File: config.mk
export PLATFORM = asap7
export DESIGN_NAME = monitor_eval_scheduler
export DESIGN_NICKNAME = d
export VERILOG_FILES = /design/src/rtl/monitor_eval_scheduler.sv
export SDC_FILE = /design/constraint.sdc
export NUM_CORES = 1
export LEC_CHECK = 0
export ABC_AREA = 1
export BUFFER_PORTS_ARGS = -buffer_cell BUFx2_ASAP7_75t_R
export CORE_MARGIN = 1
export CORE_UTILIZATION = 62
export CORNER = BC
export CTS_BUF_LIST = BUFx4_ASAP7_75t_R BUFx8_ASAP7_75t_R BUFx16f_ASAP7_75t_R
export DETAILED_ROUTE_END_ITERATION = 6
export PLACE_DENSITY = 0.89
export SETUP_SLACK_MARGIN = 10.0
export SYNTH_ARGS = -nofsm -noshare
export SYNTH_HDL_FRONTEND = slang
export SYNTH_SLANG_ARGS = --single-unit
File: constraint.sdc
# times in ps, capacitances in fF
create_clock -name clk -period 260 [get_ports clk]
set_input_delay 13 -clock clk [delete_from_list [all_inputs] [get_ports clk]]
set_output_delay 13 -clock clk [all_outputs]
set_load 5 [all_outputs]
File: src/rtl/monitor_eval_scheduler.sv
// monitor_eval_scheduler: sequences stream-monitor evaluations. Each evaluation
// is started either by an event popped from the input queue or by a periodic
// deadline, and then walks through the evaluation layers one cycle at a time.
// Deadlines win over events. A deadline that is still pending when the next one
// fires sets a sticky overrun flag. All outputs are driven straight from flops.
module monitor_eval_scheduler #(
  parameter int                         NUM_IN       = 2,
  parameter int                         NUM_OUT      = 6,
  parameter int                         NUM_LAYERS   = 3,
  parameter int                         PERIOD       = 500,
  parameter logic [2*NUM_OUT-1:0]       OUT_LAYER    = '0,
  parameter logic [NUM_OUT-1:0]         OUT_PERIODIC = '0,
  parameter logic [NUM_IN*NUM_OUT-1:0]  OUT_DEP      = '1
) (
  input  logic               clk,
  input  logic               rst,
  input  logic               q_pop_valid,
  input  logic [NUM_IN-1:0]  q_new_in,
  output logic               q_pop,
  output logic [NUM_IN-1:0]  enable_in,
  output logic [NUM_OUT-1:0] enable_out,
  output logic               slide_0,
  output logic               busy,
  output logic               eval_done,
  output logic               overrun
);

  localparam logic [2:0] S_IDLE = 3'd0;
  localparam logic [2:0] S_POP  = 3'd1;
  localparam logic [2:0] S_PER  = 3'd2;
  localparam logic [2:0] S_EVAL = 3'd3;
  localparam logic [2:0] S_DONE = 3'd4;

  localparam logic MODE_EVENT    = 1'b0;
  localparam logic MODE_PERIODIC = 1'b1;

  localparam logic [1:0] LAST_LYR = 2'(NUM_LAYERS - 1);
  localparam int         CW       = $clog2(PERIOD);
  localparam logic [CW-1:0] CNT_MAX = CW'(PERIOD - 1);

  logic [2:0]        state, state_d;
  logic [1:0]        lyr, lyr_d;
  logic              mode, mode_d;
  logic [NUM_IN-1:0] cap_in, cap_d;
  logic [CW-1:0]     cnt;
  logic              dl_pend;
  logic              take_dl;
  logic              wrap;
  logic [NUM_OUT-1:0] en_out_d;

  assign wrap = (cnt == CNT_MAX);

  // Next-state decode; a pending deadline is consumed as IDLE hands over to PER
  always_comb begin
    state_d = state;
    lyr_d   = lyr;
    mode_d  = mode;
    cap_d   = cap_in;
    take_dl = 1'b0;
    case (state)
      S_IDLE: begin
        if (dl_pend) begin
          state_d = S_PER;
          take_dl = 1'b1;
        end else if (q_pop_valid) begin
          state_d = S_POP;
          cap_d   = q_new_in;
        end
      end
      S_POP: begin
        state_d = S_EVAL;
        mode_d  = MODE_EVENT;
        lyr_d   = '0;
      end
      S_PER: begin
        state_d = S_EVAL;
        mode_d  = MODE_PERIODIC;
        lyr_d   = '0;
      end
      S_EVAL: begin
        if (lyr == LAST_LYR) begin
          state_d = S_DONE;
        end else begin
          lyr_d = lyr + 2'd1;
        end
      end
      S_DONE: begin
        state_d = S_IDLE;
        lyr_d   = '0;
      end
      default: begin
        state_d = S_IDLE;
        lyr_d   = '0;
      end
    endcase
  end

  // Output-enable selection for the layer that the next cycle will evaluate
  always_comb begin
    en_out_d = '0;
    if (state_d == S_EVAL) begin
      for (int o = 0; o < NUM_OUT; o++) begin
        if (OUT_LAYER[2*o +: 2] == lyr_d) begin
          if (mode_d == MODE_PERIODIC) begin
            en_out_d[o] = OUT_PERIODIC[o];
          end else begin
            en_out_d[o] = !OUT_PERIODIC[o] && (|(OUT_DEP[NUM_IN*o +: NUM_IN] & cap_d));
          end
        end
      end
    end
  end

  // Free-running deadline timer; a fire while one is already pending is an overrun
  always_ff @(posedge clk or negedge rst) begin
    if (!rst) begin
      cnt     <= '0;
      dl_pend <= 1'b0;
      overrun <= 1'b0;
    end else begin
      cnt     <= wrap ? '0 : cnt + CW'(1);
      dl_pend <= wrap | (dl_pend & ~take_dl);
      overrun <= overrun | (wrap & dl_pend);
    end
  end

  // Sequencer state plus registered copies of every strobe and enable
  always_ff @(posedge clk or negedge rst) begin
    if (!rst) begin
      state      <= S_IDLE;
      lyr        <= '0;
      mode       <= MODE_EVENT;
      cap_in     <= '0;
      q_pop      <= 1'b0;
      slide_0    <= 1'b0;
      busy       <= 1'b0;
      eval_done  <= 1'b0;
      enable_in  <= '0;
      enable_out <= '0;
    end else begin
      state      <= state_d;
      lyr        <= lyr_d;
      mode       <= mode_d;
      cap_in     <= cap_d;
      q_pop      <= (state_d == S_POP);
      slide_0    <= (state_d == S_PER);
      busy       <= (state_d != S_IDLE);
      eval_done  <= (state_d == S_DONE);
      enable_in  <= (state_d == S_EVAL && lyr_d == 2'd0 && mode_d == MODE_EVENT) ? cap_d : '0;
      enable_out <= en_out_d;
    end
  end

endmodule
==> load_flow_metrics.sql, run 1 <==
INSERT INTO impl_metrics (metric_group, metric, value, unit) VALUES
('power', 'power.leakage', '11.19', 'nW'),
('clocking', 'insertion_delay', '40', 'ps'),
('synth', 'ys_seq_elements', '25', ''),
('layout', 'layout.cells.most_common', 'INVx1_ASAP7_75t_R', ''),
('floorplan', 'floorplan.initialDensity', '66.81', '%'),
('critical_path', 'critPathMaxFanout', '5', ''),
('layout', 'proportion_of_layout_cells_with_a_drive_suffix_above_1', '28.41', '%'),
('timing', 'relSlewSlack', '70.33', '%'),
('drt', 'num_vias', '1133', ''),
('clocking', 'cts_sinks', '25', ''),
('critical_path', 'setup.worst_path.class', 'reg2reg', ''),
('drt', 'drt.antenna.violating_nets', '0', ''),
('floorplan', 'fp.dieArea', '59.95', 'sq um'),
('global_routing', 'gr-total-overflow', '0', ''),
('synth', 'synth_area_per_cell', '0.1527', 'sq um'),
('power', 'max-vdd-ir-drop', '14.68', 'mV'),
('timing', 'setup_tns', '0', 'ps'),
('place', 'post-dp-hpwl', '230.3', 'um'),
('timing', 'maxClockFrequency', '5.442', 'GHz'),
('clocking', 'cts-resized-gates', '0', ''),
('run_status', 'outcome', 'finished clean', ''),
('timing', 'layout_worst_path_cycle_share', '70.68', '%'),
('power', 'total_power', '0.0005481', 'W'),
('job', 'cap_violations', '0', ''),
('synth', 'postSynth.asyncResetShare', '100.0', '%'),
('layout', 'syn2layout_area_growth', '15.68', '%'),
('critical_path', 'cp-start-kind', 'register', ''),
('floorplan', 'chipHeight', '7.743', 'um'),
('clocking', 'max-clock-path-buffers', '2', ''),
('critical_path', 'timing.critical_path.required', '287', 'ps'),
('global_routing', 'grt_pass1_vias', '1078', ''),
('power', 'power_per_cell_area', '23160', 'nW/um^2'),
('floorplan', 'io-pin-count', '18', ''),
('synth', 'synth_cells', '134', ''),
('clocking', 'clock_tree.root_cell', 'BUFx4_ASAP7_75t_R', ''),
('place', 'final_estimated_routing_congestion_in_global_placement', '0.4861', ''),
('timing', 'hold_violations', '0', ''),
('clocking', 'cts_made_buffers', '3', ''),
('timing', 'rsz_0062_raised_after_global_routing', 'false', ''),
('layout', 'final_cell_mix', 'INVx1_ASAP7_75t_R, DFFASRHQNx1_ASAP7_75t_R, TIEHIx1_ASAP7_75t_R', ''),
('drt', 'drc_errors_left', '0', ''),
('hold_path', 'hold_path_class', 'in2reg', ''),
('layout', 'multi_input_comb_area', '8.529', 'sq um'),
('drt', 'avgRoutedWirePerCell', '1.282', 'um'),
('synth', 'synth_area', '20.46', 'sq um'),
('floorplan', 'placementRows', '20', ''),
('drt', 'drt_pass_1_iters', '4', ''),
('timing', 'final-setup-viol-count', '0', ''),
('layout', 'finalNetCount', '182', ''),
('floorplan', 'coreArea', '30.62', 'sq um'),
('timing', 'worst-slew-pin-transition', '94.95', 'ps'),
('drt', 'finalWirelength', '277', 'um'),
('layout', 'seq_area', '9.477', 'sq um'),
('clocking', 'ctsHtreeMaxLevel', '1', ''),
('layout', 'final.fill_count', '156', ''),
('timing', 'final.setup_skew', '2.225', 'ps'),
('global_routing', 'grt_max_degree', '26', ''),
('global_routing', 'track_usage', '6.196', '%'),
('critical_path', 'crit_path_dat', '211', 'ps'),
('timing', 'maxSlewViolCount', '0', ''),
('clocking', 'clk_pin_slew', '19', 'ps'),
('synth', 'yosysWarningCount', '1', ''),
('floorplan', 'fp.dieW', '7.743', 'um'),
('timing', 'layout_min_cycle_time', '183.8', 'ps'),
('synth', 'synthFlopType', 'DFFASRHQNx1_ASAP7_75t_R', ''),
('global_routing', 'grt_pass1_wl', '473', 'um'),
('synth', 'netlist-cell-type-count', '26', ''),
('clocking', 'postCtsSetupRepairBufs', '0', ''),
('drt', 'drt_iter0_markers', '30', ''),
('layout', 'n_antenna_cell', '0', ''),
('place', 'portBuffers', '17', ''),
('critical_path', 'crit_path_end_kind', 'register', ''),
('drt', 'vias_per_cell', '5.245', ''),
('synth', 'synth_sequential_area_ratio', '46.33', '%'),
('clocking', 'cts_tree', 'built', '');
cells in the mapped netlist, types with 4 or more instances:
| cell type | count | share of area [%] |
|---|---|---|
| OAI21x1_ASAP7_75t_R | 5 | 2.9 |
| NAND2x1_ASAP7_75t_R | 10 | 4.3 |
| DFFASRHQNx1_ASAP7_75t_R | 25 | 46 |
| NAND2x2_ASAP7_75t_R | 6 | 4.3 |
| AOI21x1_ASAP7_75t_R | 5 | 2.9 |
| AND3x1_ASAP7_75t_R | 5 | 2.1 |
| AND2x2_ASAP7_75t_R | 4 | 1.7 |
| INVx1_ASAP7_75t_R | 28 | 6.0 |
| BUFx2_ASAP7_75t_R | 5 | 1.8 |
| NOR2x1_ASAP7_75t_R | 11 | 4.7 |
| NAND3x2_ASAP7_75t_R | 4 | 5.7 |
sequential cells by signal, indices dropped and copies added (netlist names):
register / cells
q_pop: 1
state: 2
cap_in: 2
overrun: 1
dl_pend: 1
mode: 1
enable_out: 1
lyr: 2
cnt: 9
eval_done: 1
slide_0: 1
busy: 1
enable_in: 2
stage by stage:
step	utilization [%]	instance area (sq um)	hold slack [ps]	setup WS, ps	std cells
floorplan	-	21.51	-3.904	101.7	158
global placement	74.90	22.93	26.51	80.78	207
detailed placement	74.90	22.93	26.87	79.32	207
CTS	77.29	23.66	4.272	76.63	216
global route	77.29	23.66	4.882	71.75	216
finish	77.29	23.66	4.067	76.24	216
critical path, stage by stage, from the launching register on:
cell                     delay, ps
DFFASRHQNx1_ASAP7_75t_R         72
NAND2x2_ASAP7_75t_R             26
NOR2x2_ASAP7_75t_R              16
OR2x2_ASAP7_75t_R               20
NAND2x1_ASAP7_75t_R             14
NAND2x2_ASAP7_75t_R             12
NOR3x1_ASAP7_75t_R              11
final cells by class:
cell class / instances / share of cell area [%]
clock buffer: 3 / 1.294
clock inverter: 1 / 0.2465
inverter: 30 / 6.038
multi-input combinational: 70 / 36.04
sequential: 25 / 40.05
tap: 40 / 4.929
tie: 25 / 4.621
timing repair buffer: 22 / 6.778
power breakdown:
part,internal (W),switching (W)
clock,0.0000292,0.0000429
sequential,0.000150,0.0000389
combinational,0.0000997,0.000187
cell families after synthesis:
kind of cell	count (synthesis)	synth area share, %
other cells	1	0.2138
flops	25	46.33
buf+inv	38	11.76
simple gates	54	32.00
compound gates	12	6.557
xor+xnor	4	3.136
final timing paths:
check | depth (start not counted) | slack [ps] | to | start
worst max-delay path | 6 | 76 | enable_in[0]$_DFF_PN0_ | state[1]$_DFF_PN0_
worst min-delay path | 4 | 4 | cap_in[0]$_DFF_PN0_ | q_new_in[0]
worst max register to register | 6 | 76 | enable_in[0]$_DFF_PN0_ | state[1]$_DFF_PN0_
worst min register to register | 0 | 39 | cnt[0]$_DFF_PN0_ | cnt[0]$_DFF_PN0_
max in group asynchronous | 3 | 238 | state[0]$_DFF_PN0_ | rst
min in group asynchronous | 3 | 6 | cnt[8]$_DFF_PN0_ | rst
repair_timing:
item	in CTS	in global routing
setup endpoints to repair	0	0
endpoints found under the hold margin	27	0
hold buffers	5	0
metal layers:
layer / wire [um] / track usage [%] / vias up
M1: - / - / 452
M2: 98 / 12.54 / 616
M3: 152 / 14.06 / 55
M4: 19 / 1.402 / 10
M5: 6 / 2.003 / 0
M6: 0 / 0 / 0
M7: 0 / 0 / -
(Power assumes the default switching activity.)
==> inputs of run 2 (changes only) <==
CORE_UTILIZATION = 58   (was 62)
PLACE_DENSITY = 0.85   (was 0.89)
clock period = 186 ps   (was 260 ps; I/O delays follow)
==> run 2 against run 1 <==
The run now ends with hold timing unresolved; design area is 2.8% higher; power is 46% higher; largest cell class unchanged; highest routed layer unchanged; fmax is 8.2% higher; critical endpoint is now cnt[6]$_DFF_PN0_.
==> load_flow_metrics.sql, run 2 (same netlist as run 1, synthesis figures left out) <==
INSERT INTO impl_metrics (metric_group, metric, value, unit) VALUES
('run_status', 'outcome', 'finished, violations left', ''),
('run_status', 'violations', 'hold timing', ''),
('layout', 'registers.top_by_ff_count', 'cnt', ''),
('floorplan', 'fp.dieW', '7.938', 'um'),
('drt', 'routed-wl-m3', '155', 'um'),
('layout', 'n_antenna_cell', '0', ''),
('critical_path', 'crit_path_dat', '199', 'ps'),
('floorplan', 'chipHeight', '7.938', 'um'),
('layout', 'proportion_of_layout_cells_with_a_drive_suffix_above_1', '30.77', '%'),
('job', 'cap_violations', '0', ''),
('drt', 'drt.antenna.violating_nets', '0', ''),
('drt', 'num_vias', '1203', ''),
('power', 'power.leakage', '11.82', 'nW'),
('power', 'power_per_cell_area', '32830', 'nW/um^2'),
('floorplan', 'floorplan.initialDensity', '61.29', '%'),
('clocking', 'clk_pin_slew', '21', 'ps'),
('global_routing', 'grt_pass1_wl', '499', 'um'),
('timing', 'final-setup-viol-count', '0', ''),
('drt', 'avgRoutedWirePerCell', '1.339', 'um'),
('critical_path', 'crit_path_end_kind', 'register', ''),
('power', 'max-vdd-ir-drop', '18.22', 'mV'),
('critical_path', 'setup.worst_path.class', 'reg2reg', ''),
('clocking', 'cts_tree', 'built', ''),
('hold_path', 'hold_path_class', 'in2async', ''),
('layout', 'final.fill_count', '172', ''),
('floorplan', 'coreArea', '33.37', 'sq um'),
('timing', 'setup_tns', '0', 'ps'),
('layout', 'largest_register_ffs', '9', ''),
('drt', 'wire_length_on_m4', '30', 'um'),
('floorplan', 'io-pin-count', '18', ''),
('place', 'portBuffers', '17', ''),
('clocking', 'cts_made_buffers', '3', ''),
('timing', 'maxClockFrequency', '5.888', 'GHz'),
('clocking', 'cts-resized-gates', '0', ''),
('timing', 'holdWs', '-0.8828', 'ps'),
('global_routing', 'track_usage', '6.270', '%'),
('global_routing', 'grt_pass1_vias', '1094', ''),
('layout', 'fraction_of_the_core_area_covered_by_cells_at_the_end_of_the_flow', '72.87', '%'),
('critical_path', 'critPathMaxFanout', '4', ''),
('global_routing', 'grt_max_degree', '26', ''),
('clocking', 'ctsHtreeMaxLevel', '1', ''),
('place', 'final_estimated_routing_congestion_in_global_placement', '0.4984', ''),
('timing', 'final.setup_skew', '2.281', 'ps'),
('layout', 'final_cell_mix', 'INVx1_ASAP7_75t_R, DFFASRHQNx1_ASAP7_75t_R, TIEHIx1_ASAP7_75t_R', ''),
('floorplan', 'placementRows', '21', ''),
('clocking', 'insertion_delay', '41', 'ps'),
('drt', 'finalWirelength', '300', 'um'),
('layout', 'finish.instance_area', '24.32', 'sq um'),
('timing', 'relSlewSlack', '75.87', '%'),
('power', 'total_power', '0.0007983', 'W'),
('critical_path', 'timing.critical_path.required', '215', 'ps'),
('drt', 'drt_iter0_markers', '24', ''),
('clocking', 'max-clock-path-buffers', '2', ''),
('drt', 'drt_pass_1_iters', '2', ''),
('layout', 'layout.cells.most_common', 'INVx1_ASAP7_75t_R', ''),
('timing', 'hold_violations', '2', ''),
('clocking', 'clock_tree.root_cell', 'BUFx4_ASAP7_75t_R', ''),
('place', 'dpl-instance-area', '23.34', 'sq um'),
('place', 'post-dp-hpwl', '235.4', 'um'),
('timing', 'layout_min_cycle_time', '169.8', 'ps'),
('drt', 'vias_per_cell', '5.371', ''),
('timing', 'rsz_0062_raised_after_global_routing', 'false', ''),
('timing', 'layout_worst_path_cycle_share', '91.31', '%'),
('floorplan', 'fp.dieArea', '63.01', 'sq um'),
('timing', 'worst-slew-pin-transition', '77.23', 'ps'),
('layout', 'syn2layout_area_growth', '18.89', '%'),
('drt', 'wirelength_m2', '107', 'um'),
('layout', 'finalNetCount', '188', ''),
('clocking', 'cts_sinks', '25', ''),
('global_routing', 'gr-total-overflow', '0', ''),
('critical_path', 'cp-start-kind', 'register', ''),
('drt', 'drc_errors_left', '0', ''),
('timing', 'maxSlewViolCount', '0', '');
## run 2: changes by cell type in the layout (fill, tap and decap cells not counted), sizes merged
cell | previous run | this run
BUF | 25 | 31
## run 2: final cells by class
type	instances	area, sq um	area share (%)
clock inverters	1	0.08748	0.3597
well taps	42	1.225	5.036
flip-flops and latches	25	9.477	38.97
tie cells	25	1.094	4.496
multi-input cells	70	8.529	35.07
repair buffers	28	2.172	8.933
inverters	30	1.429	5.875
clock buffers	3	0.3062	1.259
## run 2: repair_timing
item                                    CTS  global route
endpoints found under the hold margin    28             0
setup buffers                             0             1
endpoints found under the setup margin    0             3
hold buffers                              6             0
## run 2: through the flow
stage	setup slack (ps)	std cells
2_1_floorplan	27.70	158
6_report	16.16	224
3_5_place_dp	15.01	213
5_1_grt	12.67	224
3_3_place_gp	18.40	213
4_1_cts	12.47	223
## run 2: final timing paths
kind / startpoint / cells past startpoint / endpoint / slack (ps)
max in group asynchronous: rst / 3 / cnt[4]$_DFF_PN0_ / 170
worst min register to register: cnt[0]$_DFF_PN0_ / 0 / cnt[0]$_DFF_PN0_ / 39
worst min-delay path: rst / 3 / state[0]$_DFF_PN0_ / -0.9
worst max register to register: cnt[0]$_DFF_PN0_ / 7 / cnt[6]$_DFF_PN0_ / 16
min in group clk: q_new_in[1] / 5 / cap_in[1]$_DFF_PN0_ / 6
worst max-delay path: cnt[0]$_DFF_PN0_ / 7 / cnt[6]$_DFF_PN0_ / 16
## run 2: worst max-delay path: stages, from the launching register on
cell and delay, ps:
DFFASRHQNx1_ASAP7_75t_R 55, NOR2x2_ASAP7_75t_R 16, AND2x2_ASAP7_75t_R 23, NAND2x2_ASAP7_75t_R 14, NOR2x1_ASAP7_75t_R 15, NAND2x1_ASAP7_75t_R 16
NAND2x1_ASAP7_75t_R 9, NOR2x1_ASAP7_75t_R 8
## run 2: per-layer routing
metal | part of all wire, % | global-route usage (%)
M4 | 10 | 1.791
M3 | 52 | 12.97
M6 | 0 | 0
M5 | 2.0 | 1.429
M2 | 36 | 14.38
M7 | 0 | 0
## run 2: power breakdown
part,switching [W],internal (W)
registers,0.0000195,0.000210
logic,0.000305,0.000157
clock network,0.0000637,0.0000425
total,0.000389,0.000410
==> inputs of run 3 (changes only) <==
CTS_BUF_LIST = unset   (was BUFx4_ASAP7_75t_R BUFx8_ASAP7_75t_R BUFx16f_ASAP7_75t_R)
==> run 3 against run 2 <==
The run now ends clean; fmax fell by 0.63%; die area unchanged; via count rose by 0.50%; core utilization about the same; global-route usage increased by 0.13 points; register-to-register slack hardly changed; non-clock buffer count rose by 1; flip-flop and latch count stayed put; critical path type unchanged; critical endpoint unchanged.
==> load_flow_metrics.sql, run 3 (same netlist as run 1, synthesis figures left out) <==
INSERT INTO impl_metrics (metric_group, metric, value, unit) VALUES
('timing', 'final-setup-viol-count', '0', ''),
('layout', 'largest_register_ffs', '9', ''),
('power', 'max-vdd-ir-drop', '17.64', 'mV'),
('clocking', 'cts_tree', 'built', ''),
('drt', 'avgRoutedWirePerCell', '1.329', 'um'),
('global_routing', 'grt_max_degree', '26', ''),
('hold_path', 'holdCritStartpoint', 'q_new_in[1]', ''),
('layout', 'finalNetCount', '189', ''),
('clocking', 'cts_made_buffers', '3', ''),
('timing', 'hold_violations', '0', ''),
('critical_path', 'critical_path.startpoint', 'cnt[0]$_DFF_PN0_', ''),
('clocking', 'clk_pin_slew', '33', 'ps'),
('critical_path', 'timing.critical_path.required', '213', 'ps'),
('timing', 'setup_ws', '15.09', 'ps'),
('drt', 'drt_iter0_markers', '42', ''),
('timing', 'worst-slew-pin-transition', '79.49', 'ps'),
('drt', 'drt.antenna.violating_nets', '0', ''),
('place', 'portBuffers', '17', ''),
('timing', 'relSlewSlack', '75.16', '%'),
('timing', 'maxClockFrequency', '5.851', 'GHz'),
('timing', 'maxSlewViolCount', '0', ''),
('floorplan', 'fp.dieW', '7.938', 'um'),
('clocking', 'cts_sinks', '25', ''),
('hold_path', 'hold_path_class', 'in2reg', ''),
('global_routing', 'track_usage', '6.403', '%'),
('floorplan', 'chipHeight', '7.938', 'um'),
('place', 'post-place-ws', '15.01', 'ps'),
('job', 'cap_violations', '0', ''),
('clocking', 'ctsHtreeMaxLevel', '1', ''),
('floorplan', 'io-pin-count', '18', ''),
('timing', 'rsz_0062_raised_after_global_routing', 'false', ''),
('floorplan', 'fp.dieArea', '63.01', 'sq um'),
('layout', 'final.fill_count', '159', ''),
('timing', 'setup_tns', '0', 'ps'),
('power', 'power.leakage', '11.76', 'nW'),
('timing', 'final.setup_skew', '4.340', 'ps'),
('timing', 'layout_min_cycle_time', '170.9', 'ps'),
('global_routing', 'gr-total-overflow', '0', ''),
('critical_path', 'crit_path_dat', '198', 'ps'),
('place', 'final_estimated_routing_congestion_in_global_placement', '0.4984', ''),
('critical_path', 'critPathMaxFanout', '4', ''),
('clocking', 'clock_tree.root_cell', 'BUFx2_ASAP7_75t_R', ''),
('floorplan', 'coreArea', '33.37', 'sq um'),
('layout', 'registers.top_by_ff_count', 'cnt', ''),
('global_routing', 'grt_pass1_wl', '501', 'um'),
('drt', 'drt_pass_1_iters', '2', ''),
('layout', 'final_cell_mix', 'INVx1_ASAP7_75t_R, BUFx2_ASAP7_75t_R, DFFASRHQNx1_ASAP7_75t_R, TIEHIx1_ASAP7_75t_R, NOR2x1_ASAP7_75t_R', ''),
('critical_path', 'setup.worst_path.class', 'reg2reg', ''),
('clocking', 'insertion_delay', '38', 'ps'),
('layout', 'layout.cells.most_common', 'INVx1_ASAP7_75t_R', ''),
('clocking', 'cts-resized-gates', '0', ''),
('floorplan', 'placementRows', '21', ''),
('drt', 'finalWirelength', '299', 'um'),
('critical_path', 'crit_path_end_kind', 'register', ''),
('critical_path', 'timing.rr.start', 'cnt[0]$_DFF_PN0_', ''),
('drt', 'drc_errors_left', '0', ''),
('run_status', 'outcome', 'finished clean', ''),
('critical_path', 'cp-start-kind', 'register', ''),
('floorplan', 'floorplan.initialDensity', '61.29', '%'),
('power', 'power_per_cell_area', '32160', 'nW/um^2'),
('place', 'post-dp-hpwl', '235.4', 'um'),
('layout', 'proportion_of_layout_cells_with_a_drive_suffix_above_1', '31.15', '%'),
('layout', 'syn2layout_area_growth', '18.82', '%'),
('clocking', 'max-clock-path-buffers', '2', ''),
('layout', 'n_antenna_cell', '0', ''),
('global_routing', 'grt_pass1_vias', '1114', ''),
('timing', 'layout_worst_path_cycle_share', '91.89', '%'),
('drt', 'vias_per_cell', '5.373', ''),
('drt', 'num_vias', '1209', '');
[run 3: critical path: stages (launching register included)]
cell and delay (ps):
DFFASRHQNx1_ASAP7_75t_R 58, NOR2x2_ASAP7_75t_R 16, AND2x2_ASAP7_75t_R 23, NAND2x2_ASAP7_75t_R 14
NOR2x1_ASAP7_75t_R 15, NAND2x1_ASAP7_75t_R 16, NAND2x1_ASAP7_75t_R 9, NOR2x1_ASAP7_75t_R 8
[run 3: through the flow]
step	power [W]	util [%]	cell area [sq um]	hold slack [ps]	instances
finish	0.0007817	72.83	24.30	5.943	225
global route	0.0008086	72.83	24.30	3.720	225
CTS	0.0007710	72.17	24.09	1.828	223
detailed placement	0.0006813	69.94	23.34	22.97	213
global placement	0.0006747	69.94	23.34	22.77	213
floorplan	0.0006559	-	21.51	-7.604	158
[run 3: cell type report]
cell class	count	area (sq um)	area share, %
multi-input cells	70	8.529	35.09
tie cells	25	1.094	4.499
flip-flops and latches	25	9.477	38.99
clock inverters	1	0.08748	0.3599
repair buffers	29	2.245	9.238
inverters	30	1.429	5.879
clock buffers	3	0.2187	0.8998
well taps	42	1.225	5.039
[run 3: layer usage]
layer	track usage (%)	wire (um)	up-vias
M5	1.857	6	0
M2	13.93	104	660
M6	0	0	0
M3	13.45	158	73
M1	-	-	467
M7	0	0	-
M4	1.997	30	9
[run 3: path summary, 6_finish.rpt]
path | endpoint | slack [ps] | depth (start not counted)
max reg2reg | cnt[6]$_DFF_PN0_ | 15 | 7
min reg2reg | cnt[0]$_DFF_PN0_ | 39 | 0
min in group asynchronous | lyr[1]$_DFF_PN0_ | 10 | 4
max in group asynchronous | enable_in[0]$_DFF_PN0_ | 153 | 4
max | cnt[6]$_DFF_PN0_ | 15 | 7
min | cap_in[1]$_DFF_PN0_ | 6 | 5
[run 3: repair_timing]
item | CTS | global route
setup endpoints to repair | 0 | 3
setup buffers | 0 | 1
endpoints found under the hold margin | 27 | 6
hold buffers | 6 | 1
[run 3: where the power goes]
| group | internal (W) | switching, W |
|---|---|---|
| combinational | 0.000158 | 0.000305 |
| sequential | 0.000210 | 0.0000198 |
| clock | 0.0000259 | 0.0000638 |
